--- src/rtl/sauria_demo_pkg.sv ---
// Shared register map, ID constant and controller state encoding for the
// SAURIA demo control/status register block.
package sauria_demo_pkg;

  localparam int unsigned DataWidth = 32;
  localparam int unsigned StrbWidth = DataWidth / 8;
  localparam int unsigned IdxWidth  = 3;

  localparam logic [7:0] OFF_CTRL          = 8'h00;
  localparam logic [7:0] OFF_STATUS        = 8'h04;
  localparam logic [7:0] OFF_CYCLES        = 8'h08;
  localparam logic [7:0] OFF_TIMEOUT_LIMIT = 8'h0C;
  localparam logic [7:0] OFF_ID            = 8'h10;

  // Word indices as seen on address bits [4:2]
  localparam logic [IdxWidth-1:0] IDX_CTRL   = IdxWidth'(OFF_CTRL >> 2);
  localparam logic [IdxWidth-1:0] IDX_STATUS = IdxWidth'(OFF_STATUS >> 2);
  localparam logic [IdxWidth-1:0] IDX_CYCLES = IdxWidth'(OFF_CYCLES >> 2);
  localparam logic [IdxWidth-1:0] IDX_LIMIT  = IdxWidth'(OFF_TIMEOUT_LIMIT >> 2);
  localparam logic [IdxWidth-1:0] IDX_ID     = IdxWidth'(OFF_ID >> 2);

  localparam logic [DataWidth-1:0] SAURIA_ID = 32'h5A52_1A00;

  typedef enum logic {
    IDLE = 1'b0,
    RUN  = 1'b1
  } sauria_ctrl_state_e;

  localparam int unsigned CTRL_START  = 0;
  localparam int unsigned CTRL_IRQ_EN = 1;
  localparam int unsigned CTRL_CLEAR  = 2;

  localparam int unsigned STATUS_BUSY    = 0;
  localparam int unsigned STATUS_DONE    = 1;
  localparam int unsigned STATUS_TIMEOUT = 2;

endpackage

--- src/rtl/sauria_demo_ctrl_regs.sv ---
// Regbus-mapped control/status block for one SAURIA job: start/abort pulses,
// cycle counter with optional timeout, sticky flags and a level interrupt.
module sauria_demo_ctrl_regs
  import sauria_demo_pkg::*;
#(
  parameter int unsigned          AddrWidth      = 32,
  parameter logic [DataWidth-1:0] TimeoutDefault = 32'd0
) (
  input  logic                 clk_i,
  input  logic                 rst_i,
  input  logic                 reg_valid_i,
  input  logic                 reg_write_i,
  input  logic [AddrWidth-1:0] reg_addr_i,
  input  logic [DataWidth-1:0] reg_wdata_i,
  input  logic [StrbWidth-1:0] reg_wstrb_i,
  output logic                 reg_ready_o,
  output logic [DataWidth-1:0] reg_rdata_o,
  output logic                 reg_error_o,
  output logic                 sauria_start_o,
  output logic                 sauria_abort_o,
  input  logic                 sauria_done_i,
  output logic                 irq_o
);

  sauria_ctrl_state_e   state_q, state_d;
  logic [DataWidth-1:0] cycles_q, cycles_d;
  logic [DataWidth-1:0] limit_q, limit_d;
  logic                 irq_en_q, irq_en_d;
  logic                 done_q, done_d;
  logic                 tmo_q, tmo_d;
  logic                 start_q, start_d;
  logic                 abort_q, abort_d;
  logic                 irq_q, irq_d;

  logic [IdxWidth-1:0]  idx;
  logic                 mapped;
  logic                 read_only;
  logic                 access_err;
  logic                 wr_ok;
  logic                 ctrl_wr;
  logic                 status_wr;
  logic                 limit_wr;
  logic                 start_req;
  logic                 clear_req;
  logic                 timeout_hit;
  logic                 unused_addr;

  assign idx         = reg_addr_i[4:2];
  assign unused_addr = ^{reg_addr_i[AddrWidth-1:5], reg_addr_i[1:0]};

  // Address decode: unmapped words and writes to RO words are errors
  always_comb begin
    mapped    = 1'b1;
    read_only = 1'b0;
    case (idx)
      IDX_CTRL, IDX_STATUS, IDX_LIMIT: read_only = 1'b0;
      IDX_CYCLES, IDX_ID:              read_only = 1'b1;
      default:                         mapped    = 1'b0;
    endcase
  end

  assign access_err  = reg_valid_i & (~mapped | (reg_write_i & read_only));
  assign wr_ok       = reg_valid_i & reg_write_i & ~access_err;
  assign ctrl_wr     = wr_ok & (idx == IDX_CTRL) & reg_wstrb_i[0];
  assign status_wr   = wr_ok & (idx == IDX_STATUS) & reg_wstrb_i[0];
  assign limit_wr    = wr_ok & (idx == IDX_LIMIT);
  assign start_req   = ctrl_wr & reg_wdata_i[CTRL_START];
  assign clear_req   = ctrl_wr & reg_wdata_i[CTRL_CLEAR];
  assign timeout_hit = (limit_q != '0) && (cycles_q == limit_q - DataWidth'(1));

  assign reg_ready_o = reg_valid_i;
  assign reg_error_o = access_err;

  // Read mux returns pre-edge register values
  always_comb begin
    reg_rdata_o = '0;
    if (reg_valid_i && !reg_write_i && !access_err) begin
      case (idx)
        IDX_CTRL:   reg_rdata_o[CTRL_IRQ_EN] = irq_en_q;
        IDX_STATUS: begin
          reg_rdata_o[STATUS_BUSY]    = (state_q == RUN);
          reg_rdata_o[STATUS_DONE]    = done_q;
          reg_rdata_o[STATUS_TIMEOUT] = tmo_q;
        end
        IDX_CYCLES: reg_rdata_o = cycles_q;
        IDX_LIMIT:  reg_rdata_o = limit_q;
        IDX_ID:     reg_rdata_o = SAURIA_ID;
        default:    reg_rdata_o = '0;
      endcase
    end
  end

  // Next-state: register writes first, then FSM events so flag sets win
  always_comb begin
    state_d  = state_q;
    cycles_d = cycles_q;
    limit_d  = limit_q;
    irq_en_d = irq_en_q;
    done_d   = done_q;
    tmo_d    = tmo_q;
    start_d  = 1'b0;
    abort_d  = 1'b0;

    if (ctrl_wr) irq_en_d = reg_wdata_i[CTRL_IRQ_EN];
    if (status_wr && reg_wdata_i[STATUS_DONE])    done_d = 1'b0;
    if (status_wr && reg_wdata_i[STATUS_TIMEOUT]) tmo_d  = 1'b0;
    for (int unsigned b = 0; b < StrbWidth; b++) begin
      if (limit_wr && reg_wstrb_i[b]) limit_d[8*b +: 8] = reg_wdata_i[8*b +: 8];
    end

    case (state_q)
      IDLE: begin
        if (start_req) begin
          state_d  = RUN;
          cycles_d = '0;
          start_d  = 1'b1;
        end
      end
      RUN: begin
        if (sauria_done_i) begin
          state_d = IDLE;
          done_d  = 1'b1;
        end else if (timeout_hit) begin
          state_d  = IDLE;
          cycles_d = limit_q;
          tmo_d    = 1'b1;
          abort_d  = 1'b1;
        end else if (clear_req) begin
          state_d = IDLE;
          abort_d = 1'b1;
        end else if (cycles_q != '1) begin
          cycles_d = cycles_q + DataWidth'(1);
        end
      end
    endcase

    irq_d = irq_en_d & (done_d | tmo_d);
  end

  always_ff @(posedge clk_i or posedge rst_i) begin
    if (rst_i) begin
      state_q  <= IDLE;
      cycles_q <= '0;
      limit_q  <= TimeoutDefault;
      irq_en_q <= 1'b0;
      done_q   <= 1'b0;
      tmo_q    <= 1'b0;
      start_q  <= 1'b0;
      abort_q  <= 1'b0;
      irq_q    <= 1'b0;
    end else begin
      state_q  <= state_d;
      cycles_q <= cycles_d;
      limit_q  <= limit_d;
      irq_en_q <= irq_en_d;
      done_q   <= done_d;
      tmo_q    <= tmo_d;
      start_q  <= start_d;
      abort_q  <= abort_d;
      irq_q    <= irq_d;
    end
  end

  assign sauria_start_o = start_q;
  assign sauria_abort_o = abort_q;
  assign irq_o          = irq_q;

endmodule

--- config.mk ---
export PLATFORM = ihp-sg13g2
export DESIGN_NAME = sauria_demo_ctrl_regs
export DESIGN_NICKNAME = d
export VERILOG_FILES = /design/src/rtl/sauria_demo_pkg.sv /design/src/rtl/sauria_demo_ctrl_regs.sv
export SDC_FILE = /design/constraint.sdc
export NUM_CORES = 1
export LEC_CHECK = 0
export BUFFER_PORTS_ARGS = -buffer_cell sg13g2_buf_2
export CAP_MARGIN = 25
export CORE_UTILIZATION = 40
export CTS_BUF_LIST = sg13g2_buf_16
export DETAILED_ROUTE_END_ITERATION = 10
export HOLD_SLACK_MARGIN = 0.15
export PLACE_DENSITY = 0.58
export SKIP_CTS_REPAIR_TIMING = 1
export SLEW_MARGIN = 25
export SYNTH_ARGS = -nofsm -noshare
export SYNTH_HDL_FRONTEND = slang
export SYNTH_SLANG_ARGS = --single-unit
export TNS_END_PERCENT = 100
--- constraint.sdc ---
create_clock -name clk_i -period 2.82 [get_ports clk_i]
set_clock_uncertainty 0.2 [all_clocks]
set_input_delay 0.282 -clock clk_i [delete_from_list [all_inputs] [get_ports clk_i]]
set_output_delay 0.282 -clock clk_i [all_outputs]
set_load 0.02 [all_outputs]
Word-level counts from Yosys, hierarchy flattened
Cells that the tools add are included.
{ "totals": {"out_inout_bits": 37, "memories": 0, "latchBits": 0, "wordCells": 88, "romBits": 0, "ramBits": 0, "input_bits": 73, "ff_bits": 71} }
{ "op_classes": {"order_cmp": 0, "n_mux": 31, "n_mul": 0, "bitwise_logic": 17, "shifts": 0, "n_reduce_logical": 16, "add_sub_neg": 2, "eq_ne": 10, "div_mod_pow": 0} }
{ "ops": {"columns": ["op", "n"], "rows": [
  ["32-bit 2-to-1 mux", 6],
  ["29-bit case mux with 3 select lines", 1],
  ["32-bit case mux with 2 select lines", 1],
  ["32-bit by 1-bit adder with 32-bit output, second input constant", 1],
  ["32-bit equality test", 1],
  ["32-bit != test, second input constant", 1],
  ["32-bit nonzero test", 1],
  ["32-bit by 1-bit subtractor with 32-bit output, second input constant", 1],
  ["1-bit 2-to-1 mux", 19],
  ["1-bit AND", 12],
  ["1-bit logical AND", 9],
  ["3-bit by 2-bit equality test with 1-bit output, second input constant", 2],
  ["1-bit case mux with 3 select lines", 2],
  ["5-bit OR reduction", 1],
  ["2-bit != test, second input constant", 2],
  ["1-bit case mux with 4 select lines", 1],
  ["4-bit AND reduction", 1],
  ["3-bit by 1-bit equality test with 1-bit output, second input constant", 1],
  ["3-bit equality test, second input constant", 1],
  ["3-bit zero test", 1],
  ["3-bit by 1-bit != test with 1-bit output, second input constant", 1],
  ["3-bit by 2-bit != test with 1-bit output, second input constant", 1],
  ["1-bit NOT", 3],
  ["1-bit zero test", 2],
  ["3 further kinds", 4]
]} }

Depth between registers and ports, before layout
Gate-level depths: netlist (run 1).
{ "logic_depth": {"depth_word": 17, "depth_mapped": 14, "ltp_nobuf": 9} }

Worst setup path after synthesis (run 1)
OpenSTA, ideal clock, no wires.
{ "synth_timing": {"path_type": "register -> register", "startpoint": "register limit_q[0]", "endpoint": "register cycles_q[31]", "setup_time_ps": 127, "required_time_ps": 2493, "synth_period_minus_slack_ps": 2248, "arrival_ps": 1922, "slack_ps": 572, "n_path_buf": 5, "path_stages_with_launch": 15, "cell_sequence": "dfrbpq_1 > buf_8 > or4_1 > buf_4 > nor4_2 > buf_8 > nand4_1 > and4_1 > or4_1 > nor4_2 > a21o_1 > buf_8 > buf_8 > nand4_1 > o21ai_1"} }
{ "synth_via": {"elab_chain_cells": 6, "word_cells_on_any_way": 10, "classes_between": "1 x add/sub; 3 x eq/ne; 3 x mux; 3 x reduce/logical"} }
{ "synth_rtl": {"columns": ["element", "line", "text"], "rows": [
  ["start, declared", "sauria_demo_ctrl_regs.sv:27", "logic [DataWidth-1:0] limit_q, limit_d;"],
  ["start signal, assigned", "sauria_demo_ctrl_regs.sv:144", "limit_q <= TimeoutDefault;"],
  ["start signal, assigned", "sauria_demo_ctrl_regs.sv:154", "limit_q <= limit_d;"],
  ["32-bit by 1-bit subtractor with 32-bit output", "sauria_demo_ctrl_regs.sv:69", "assign timeout_hit = (limit_q != '0) && (cycles_q == limit_q - DataWidth'(1));"],
  ["32-bit equality test", "sauria_demo_ctrl_regs.sv:69", null],
  ["1-bit logical AND *", "sauria_demo_ctrl_regs.sv:69", null],
  ["32-bit 2-to-1 mux", "sauria_demo_ctrl_regs.sv:123", "end else if (timeout_hit) begin"],
  ["32-bit 2-to-1 mux", "sauria_demo_ctrl_regs.sv:120", "if (sauria_done_i) begin"],
  ["32-bit case mux with 2 select lines", "sauria_demo_ctrl_regs.sv:111", "case (state_q)"],
  ["end signal, assigned", "sauria_demo_ctrl_regs.sv:153", "cycles_q <= cycles_d;"],
  ["end, declared", "sauria_demo_ctrl_regs.sv:26", "logic [DataWidth-1:0] cycles_q, cycles_d;"]
]} }
Mark *: on every way between the ends. The rest lies on a longest branch, timed or not. The select of a mux whose other input is x is not followed.
A chain may end at the register's enable or synchronous reset.

Worst setup path after layout (run 1)
{ "layout_timing": {"startpoint": "register limit_q[0]", "endpoint": "register cycles_q[30]"} }
The elaborated chain is that of the path after synthesis.

==> summary.md, run 1 <==
* Root Driver: buf_16
* antenna violations before repair: 0
* slack of the critical path: 0.1597 ns
* sequential cell area fraction in the yosys report: 35.99%
* Synth Warn #: 1
* sort of element at the start of the critical path: flip-flop
* clock tree from TritonCTS: built
* worst-case setup slack after placement: 0.1794 ns
* worst path arrival time: 2.55 ns
* Cell Count Post-Placement: 751
* unrepaired setup endpoints after global routing: no
* GRT Util Overall: 8.400%
* I/O pin cnt: 110
* number of remaining DRC errors: 0
* number of optimization iterations in the first detailed-route pass: 5
* Die Outline Area: 36,270 µm²
* slew margin rel.: 78.95%
* flop and latch count out of synthesis: 71
* number of CTS-inserted buffers: 17
* Bufs on Longest Clock Path: 2
* latest clock arrival within the worst-skew pair: 0.21 ns
* max-fanout violation count: 1
* num rows: 40
* Iter 0 DRT Violations: 442
* Via-to-Cell Ratio: 6.617
* peak ir drop on the vdd network: 14,690 µV
* Fmax: 375.9 MHz
* routed wire length on Metal4: 994 µm
* post-route ant nets: 0
* Period minus WS final: 2.660 ns
* Initial Utilization: 41.23%
* mean cell area of the mapped netlist: 14.11 µm²
* nets in the synthesized netlist: 758
* top cells by area in the synthesized netlist: dfrbpq_1 36%, mux2_1 7.7%, o21ai_1 7.3%, buf_1 4.7%, nand2_1 4.1%
* failing checks: max-fanout violations
* fill cell count: 1,402
* number of maximum-capacitance violations: 0
* final-report hold violation count: 0
* Final Setup Violations: 0
* post-synthesis instance total: 685
* standard cell core area: 23,440 µm²
* Total Nets Final: 878
* sort of element at the end of the critical path: flip-flop
* unique cell type count in the Yosys netlist: 31
* Tot Pwr: 3.357 mW
* Synth Cell Area: 9665 µm²
* largest fanout on the critical path: 7
* die height: 190.4 µm
* proportion of layout cells with a drive suffix above 1: 13.55%
* Least-Margin Pin Slew: 0.5279 ns
* max-slew violation total from the final report: 0
* Multi-input gate area: 5231 µm²
* number of vias after detailed routing: 5,373
* required time at the worst-slack endpoint: 2.71 ns
* via count of the first global-routing pass: 5,197
* Wirelength per Cell: 27.93 µm
* register cell area after layout: 3478 µm²
* hold crit path type: flip-flop to flip-flop
* Area Growth Syn to Fin: 19.35%
* gpl congestion: 0.5073
* horizontal die dimension: 190.4 µm
* outcome: finished with violations
* total clock sinks: 71
* DPL Wire Length: 18.03 mm
* Leak Pwr: 808.3 nW
* WL Metal2: 11.65 mm
* overall routed net length: 22.68 mm
* global route overflow: 0
* largest net degree at the start of global routing: 17
* max layer used: Metal5
* cell area power density: 291.0 nW/µm²
* Metal3 routed WL: 9.991 mm
* type of the worst setup path: flip-flop to flip-flop
* clock-pin slew on the worst setup and hold paths: 0.02 ns
* Post-Route Setup TNS: 0 ns
* cell type contributing the most total cell area after synthesis: dfrbpq_1
* final cell count without fillers: 812
* fraction of synthesized cell area taken by the top area cell type: 35.99%
* wire length of the first global-routing pass: 34.96 mm
* CTS H-tree lvls: 4
* period utilization: 94.34%
* diodes inserted: 0
* I/O Buffers: 80
* well tap count: 0
[logic make-up (layout without fill, tap and decap cells)]
logic type | after synthesis | after routing | share of synthesized area [%]
flip-flops | 71 | 71 | 35.99
AO/OA/AOI/OAI | 146 | 146 | 14.54
AND/OR/NAND/NOR | 290 | 290 | 27.97
multiplexers | 41 | 41 | 7.697
buffers and inverters | 111 | 238 | 9.894
XOR/XNOR | 26 | 26 | 3.905
[final timing paths]
check,from,end,slack (ns),cells past startpoint
setup reg to reg,limit_q[0]$_DFFE_PP0P_,cycles_q[30]$_DFFE_PP0P_,0.16,11
hold reg to reg,cycles_q[20]$_DFFE_PP0P_,cycles_q[20]$_DFFE_PP0P_,0.14,2
hold / removal,cycles_q[20]$_DFFE_PP0P_,cycles_q[20]$_DFFE_PP0P_,0.14,2
max in group asynchronous,rst_i,sauria_start_o$_DFF_PP0_,1.54,5
min in group asynchronous,rst_i,cycles_q[13]$_DFFE_PP0P_,0.26,2
setup / recovery,limit_q[0]$_DFFE_PP0P_,cycles_q[30]$_DFFE_PP0P_,0.16,11
[per-layer routing]
layer / GRT usage [%] / vias up
Metal1: - / 2692
Metal2: 21.01 / 2490
Metal4: 0.2580 / 4
Metal5: 0 / -
Metal3: 13.19 / 187
[synthesized netlist by cell type, drive strengths merged]
master and n:
a22oi 24, buf 84, or4 9, nor4 16, nor3 19, nand3 34, nand3b 9, inv 27
and4 7, nor2b 18, a21o 6, or3 10, nand2b 7, xor2 12, dfrbpq 71, nand4 26
xnor2 14, nor2 55, or2 5, and3 5, a21oi 35, mux2 41, and2 15, o21ai 78
a221oi 3, nand2 55
[area by class of cell]
class	count	share of cell area [%]
clock buffer	17	6.684
clock inverter	9	0.4247
inverter	27	1.274
multi-input combinational	503	45.34
sequential	71	30.15
timing repair buffer	185	16.12
[critical path: stages, from the launching register on]
cell,delay (ns)
dfrbpq_1,0.22
or4_1,0.30
or4_1,0.35
nor4_1,0.21
nor4_1,0.11
or4_1,0.25
nor4_2,0.24
a21o_1,0.18
buf_2,0.14
buf_1,0.12
nand4_1,0.13
nand3_1,0.07
[cells in the final DEF (no fill, tap or decap), drive strengths merged]
cell	netlist	layout
and2	15	15
nor4	16	16
nand3b	9	9
xnor2	14	14
nor3	19	19
a221oi	3	3
nand4	26	26
and3	5	5
o21ai	78	78
or2	5	5
nor2	55	55
buf	84	167
dlygate4sd3	0	35
or3	10	10
mux2	41	41
xor2	12	12
or4	9	9
dfrbpq	71	71
nor2b	18	18
nand2b	7	7
nand2	55	55
nand3	34	34
a21o	6	6
inv	27	36
and4	7	7
a22oi	24	24
a21oi	35	35
[state kept, by name, indices dropped and copies added, names as in the netlist]
name,count
cycles_q,32
limit_q,32
done_q,1
irq_en_q,1
irq_o,1
sauria_abort_o,1
sauria_start_o,1
state_q,1
tmo_q,1
[report_power, final]
group | internal [mW] | switching [mW]
Clock | 0.878 | 0.360
Sequential | 1.52 | 0.101
Combinational | 0.246 | 0.255
Total | 2.64 | 0.716
[stage by stage]
stage               util, %  area, µm²  hold slack, ns
floorplan                 -       9665         0.07407
global placement      43.27      10140         0.09329
detailed placement    43.27      10140          0.1019
CTS                   46.76      10960        0.005444
global route          49.21      11540          0.1624
finish                49.21      11540          0.1351
No activity file was read; power rests on OpenSTA's default activity.
==> run 2: changes to the inputs <==
--- a/config.mk
+++ b/config.mk
@@ -13,7 +13,7 @@
 export HOLD_SLACK_MARGIN = 0.15
 export PLACE_DENSITY = 0.58
 export SKIP_CTS_REPAIR_TIMING = 1
-export SLEW_MARGIN = 25
+export SLEW_MARGIN = 20
 export SYNTH_ARGS = -nofsm -noshare
 export SYNTH_HDL_FRONTEND = slang
 export SYNTH_SLANG_ARGS = --single-unit
==> constraint.sdc (replaced) <==
create_clock -name clk_i -period 3 [get_ports clk_i]
set_clock_uncertainty 0.2 [all_clocks]
set_input_delay 0.3 -clock clk_i [delete_from_list [all_inputs] [get_ports clk_i]]
set_output_delay 0.3 -clock clk_i [all_outputs]
set_load 0.02 [all_outputs]
==> run 2 against run 1 <==
Net effect: the run still ends with max-fanout violations unresolved; sequential power shrank 6%; non-clock buffer count shrank 2; final cell count shrank 0.25%; maximum frequency shrank 2.1%; critical endpoint is now cycles_q[11]$_DFFE_PP0P_; largest power group unchanged; utilization shrank 0.15 points; combinational power shrank 7.4%; setup slack gained 0.12 ns; via count shrank 1.5%; clock power shrank 6%; sequential share of layout area grew 0.090 points; cell area shrank 0.30%.
==> summary.md, run 2 (synthesized netlist as in run 1, its figures left out) <==
* Period minus WS final: 2.717 ns, +0.05639 ns
* Wirelength per Cell: 28.24 µm, +1.1%
* Via-to-Cell Ratio: 6.531, -1.3%
* Tot Pwr: 3.164 mW, -5.7%
* clock tree from TritonCTS: built
* Iter 0 DRT Violations: 398, -10%
* number of maximum-capacitance violations: 0, unchanged
* Die Outline Area: 36,270 µm², unchanged
* number of CTS-inserted buffers: 17, unchanged
* failing checks: max-fanout violations
* period utilization: 90.56%, -3.8 points
* horizontal die dimension: 190.4 µm, unchanged
* hold path startpoint: cycles_q[5]$_DFFE_PP0P_
* worst path arrival time: 2.60 ns, +0.05 ns
* internal power summed over all cells: 2.481 mW, -6.0%
* number of remaining DRC errors: 0, unchanged
* CTS H-tree lvls: 4, unchanged
* unrepaired setup endpoints after global routing: no
* wire length of the first global-routing pass: 34.86 mm, -0.29%
* number of vias after detailed routing: 5,290, -1.5%
* slew margin rel.: 80.47%, +1.5 points
* Post-Route Setup TNS: 0 ns, unchanged
* Total Nets Final: 876, -0.23%
* part of the total power dissipated in the clock network: 37.1%, +0.2 points
* required time at the worst-slack endpoint: 2.89 ns, +0.18 ns
* sort of element at the end of the critical path: flip-flop
* standard cell core area: 23,440 µm², unchanged
* largest net degree at the start of global routing: 17, unchanged
* Flop pwr share: 48.2%, about the same
* sw frac: 21.56%, +0.23 points
* diodes inserted: 0, unchanged
* GRT Util Overall: 8.370%, -0.030 points
* die height: 190.4 µm, unchanged
* overall routed net length: 22.87 mm, +0.87%
* latest clock arrival within the worst-skew pair: 0.22 ns, about the same
* Initial Utilization: 41.23%, unchanged
* total clock sinks: 71, unchanged
* hold crit path type: flip-flop to flip-flop
* via count of the first global-routing pass: 5,151, -0.89%
* number of optimization iterations in the first detailed-route pass: 5, unchanged
* peak ir drop on the vdd network: 5632 µV, -62%
* global route overflow: 0, unchanged
* Leak Pwr: 812.5 nW, +0.52%
* max-fanout violation count: 1, unchanged
* Endpoint, Worst Hold: cycles_q[5]$_DFFE_PP0P_
* number of instances on the worst hold path: 1, -1
* biggest regs: cycles_q (32), limit_q (32)
* Area Growth Syn to Fin: 19.00%
* Final Setup Violations: 0, unchanged
* flop2flop setup slack: 0.28 ns, +0.12 ns
* Bufs on Longest Clock Path: 2, unchanged
* max-slew violation total from the final report: 0, unchanged
* Fmax: 368.1 MHz, -2.1%
* logic depth of the worst register-to-register path: 11, unchanged
* Reg-to-Reg End: cycles_q[11]$_DFFE_PP0P_
* Metal3 routed WL: 10.12 mm, +1.3%
* type of the worst setup path: flip-flop to flip-flop
* Least-Margin Pin Slew: 0.4896 ns, -0.03831 ns
* well tap count: 0, unchanged
* post-route ant nets: 0, unchanged
* final-report hold violation count: 0, unchanged
* I/O Buffers: 80, unchanged
* worst reg2reg path startpoint: limit_q[0]$_DFFE_PP0P_
* switching component of the power: 682.2 µW, -4.7%
* combinational power share: 14.7%, -0.2 points
* largest fanout on the critical path: 8, +1
* cell area power density: 275.1 nW/µm², -5.5%
* post-layout util: 49.06%, -0.15 points
* most frequent cells in the layout: 85 x buf_2, 78 x o21ai_1, 71 x dfrbpq_1
* I/O pin cnt: 110, unchanged
* num rows: 40, unchanged
* clock-pin slew on the worst setup and hold paths: 0.02 ns, about the same
* DPL Wire Length: 17.80 mm, -1.2%
* gpl congestion: 0.5090, +0.34%
* antenna violations before repair: 0, unchanged
* Root Driver: buf_16
* leading cell type in the layout, fill and taps excluded: buf_2
* routed wire length on Metal4: 920 µm, -7.4%
* outcome: finished with violations
* proportion of layout cells with a drive suffix above 1: 12.96%, -0.58 points
* sort of element at the start of the critical path: flip-flop
* WL Metal2: 11.83 mm, +1.5%
* fill cell count: 1,397, -0.36%
==> run 2: power groups by stage <==
stage,Combinational (mW),Sequential (mW),Clock (mW)
finish,0.464,1.53,1.17
global route,0.514,1.54,1.23
CTS,0.430,1.53,1.19
detailed placement,0.426,1.54,0
global placement,0.416,1.53,0
floorplan,0.379,1.47,0
==> run 2: area by class of cell <==
| cell class | count | area [µm²] | area share, % |
|---|---|---|---|
| multi-input combinational | 503 | 5231 | 45.48 |
| sequential | 71 | 3478 | 30.24 |
| timing repair buffer | 183 | 1825 | 15.87 |
| inverter | 27 | 147.0 | 1.278 |
| clock buffer | 17 | 771.1 | 6.705 |
| clock inverter | 9 | 48.99 | 0.4259 |
==> run 2: worst max-delay path, stage by stage (launching register included) <==
cell	delay (ns)
dfrbpq_1	0.23
or4_1	0.30
or4_1	0.34
nor4_1	0.21
nor4_1	0.11
or4_1	0.25
nor4_2	0.22
a21o_1	0.25
buf_8	0.13
buf_1	0.13
nand3_1	0.11
o21ai_1	0.09
==> run 2: how the worst max path moves through the flow <==
| stage | endpoint | cells past startpoint | startpoint |
|---|---|---|---|
| 3_5_place_dp | cycles_q[11]$_DFFE_PP0P_ | 13 | limit_q[0]$_DFFE_PP0P_ |
| 2_1_floorplan | cycles_q[31]$_DFFE_PP0P_ | 14 | limit_q[0]$_DFFE_PP0P_ |
| 3_3_place_gp | cycles_q[10]$_DFFE_PP0P_ | 13 | limit_q[0]$_DFFE_PP0P_ |
| 4_1_cts | cycles_q[25]$_DFFE_PP0P_ | 13 | limit_q[0]$_DFFE_PP0P_ |
| 6_report | cycles_q[11]$_DFFE_PP0P_ | 11 | limit_q[0]$_DFFE_PP0P_ |
| 5_1_grt | cycles_q[13]$_DFFE_PP0P_ | 11 | limit_q[0]$_DFFE_PP0P_ |
==> run 2: stage by stage <==
step,instance area [µm²],worst slack [ns],hold WS [ns],cells
floorplan,9665,0.7515,0.07407,685
global placement,10060,0.2534,0.09885,744
detailed placement,10060,0.1978,0.09701,744
CTS,10880,0.1775,0.02341,770
global route,11500,0.08541,0.1637,810
finish,11500,0.2833,0.1392,810
==> run 2: metal layers <==
layer / GRT usage (%) / share of wire [%] / vias up
Metal3: 13.58 / 44 / 172
Metal2: 20.55 / 52 / 2433
Metal4: 0.08602 / 4.0 / 0
Metal1: - / - / 2685
Metal5: 0 / 0 / -
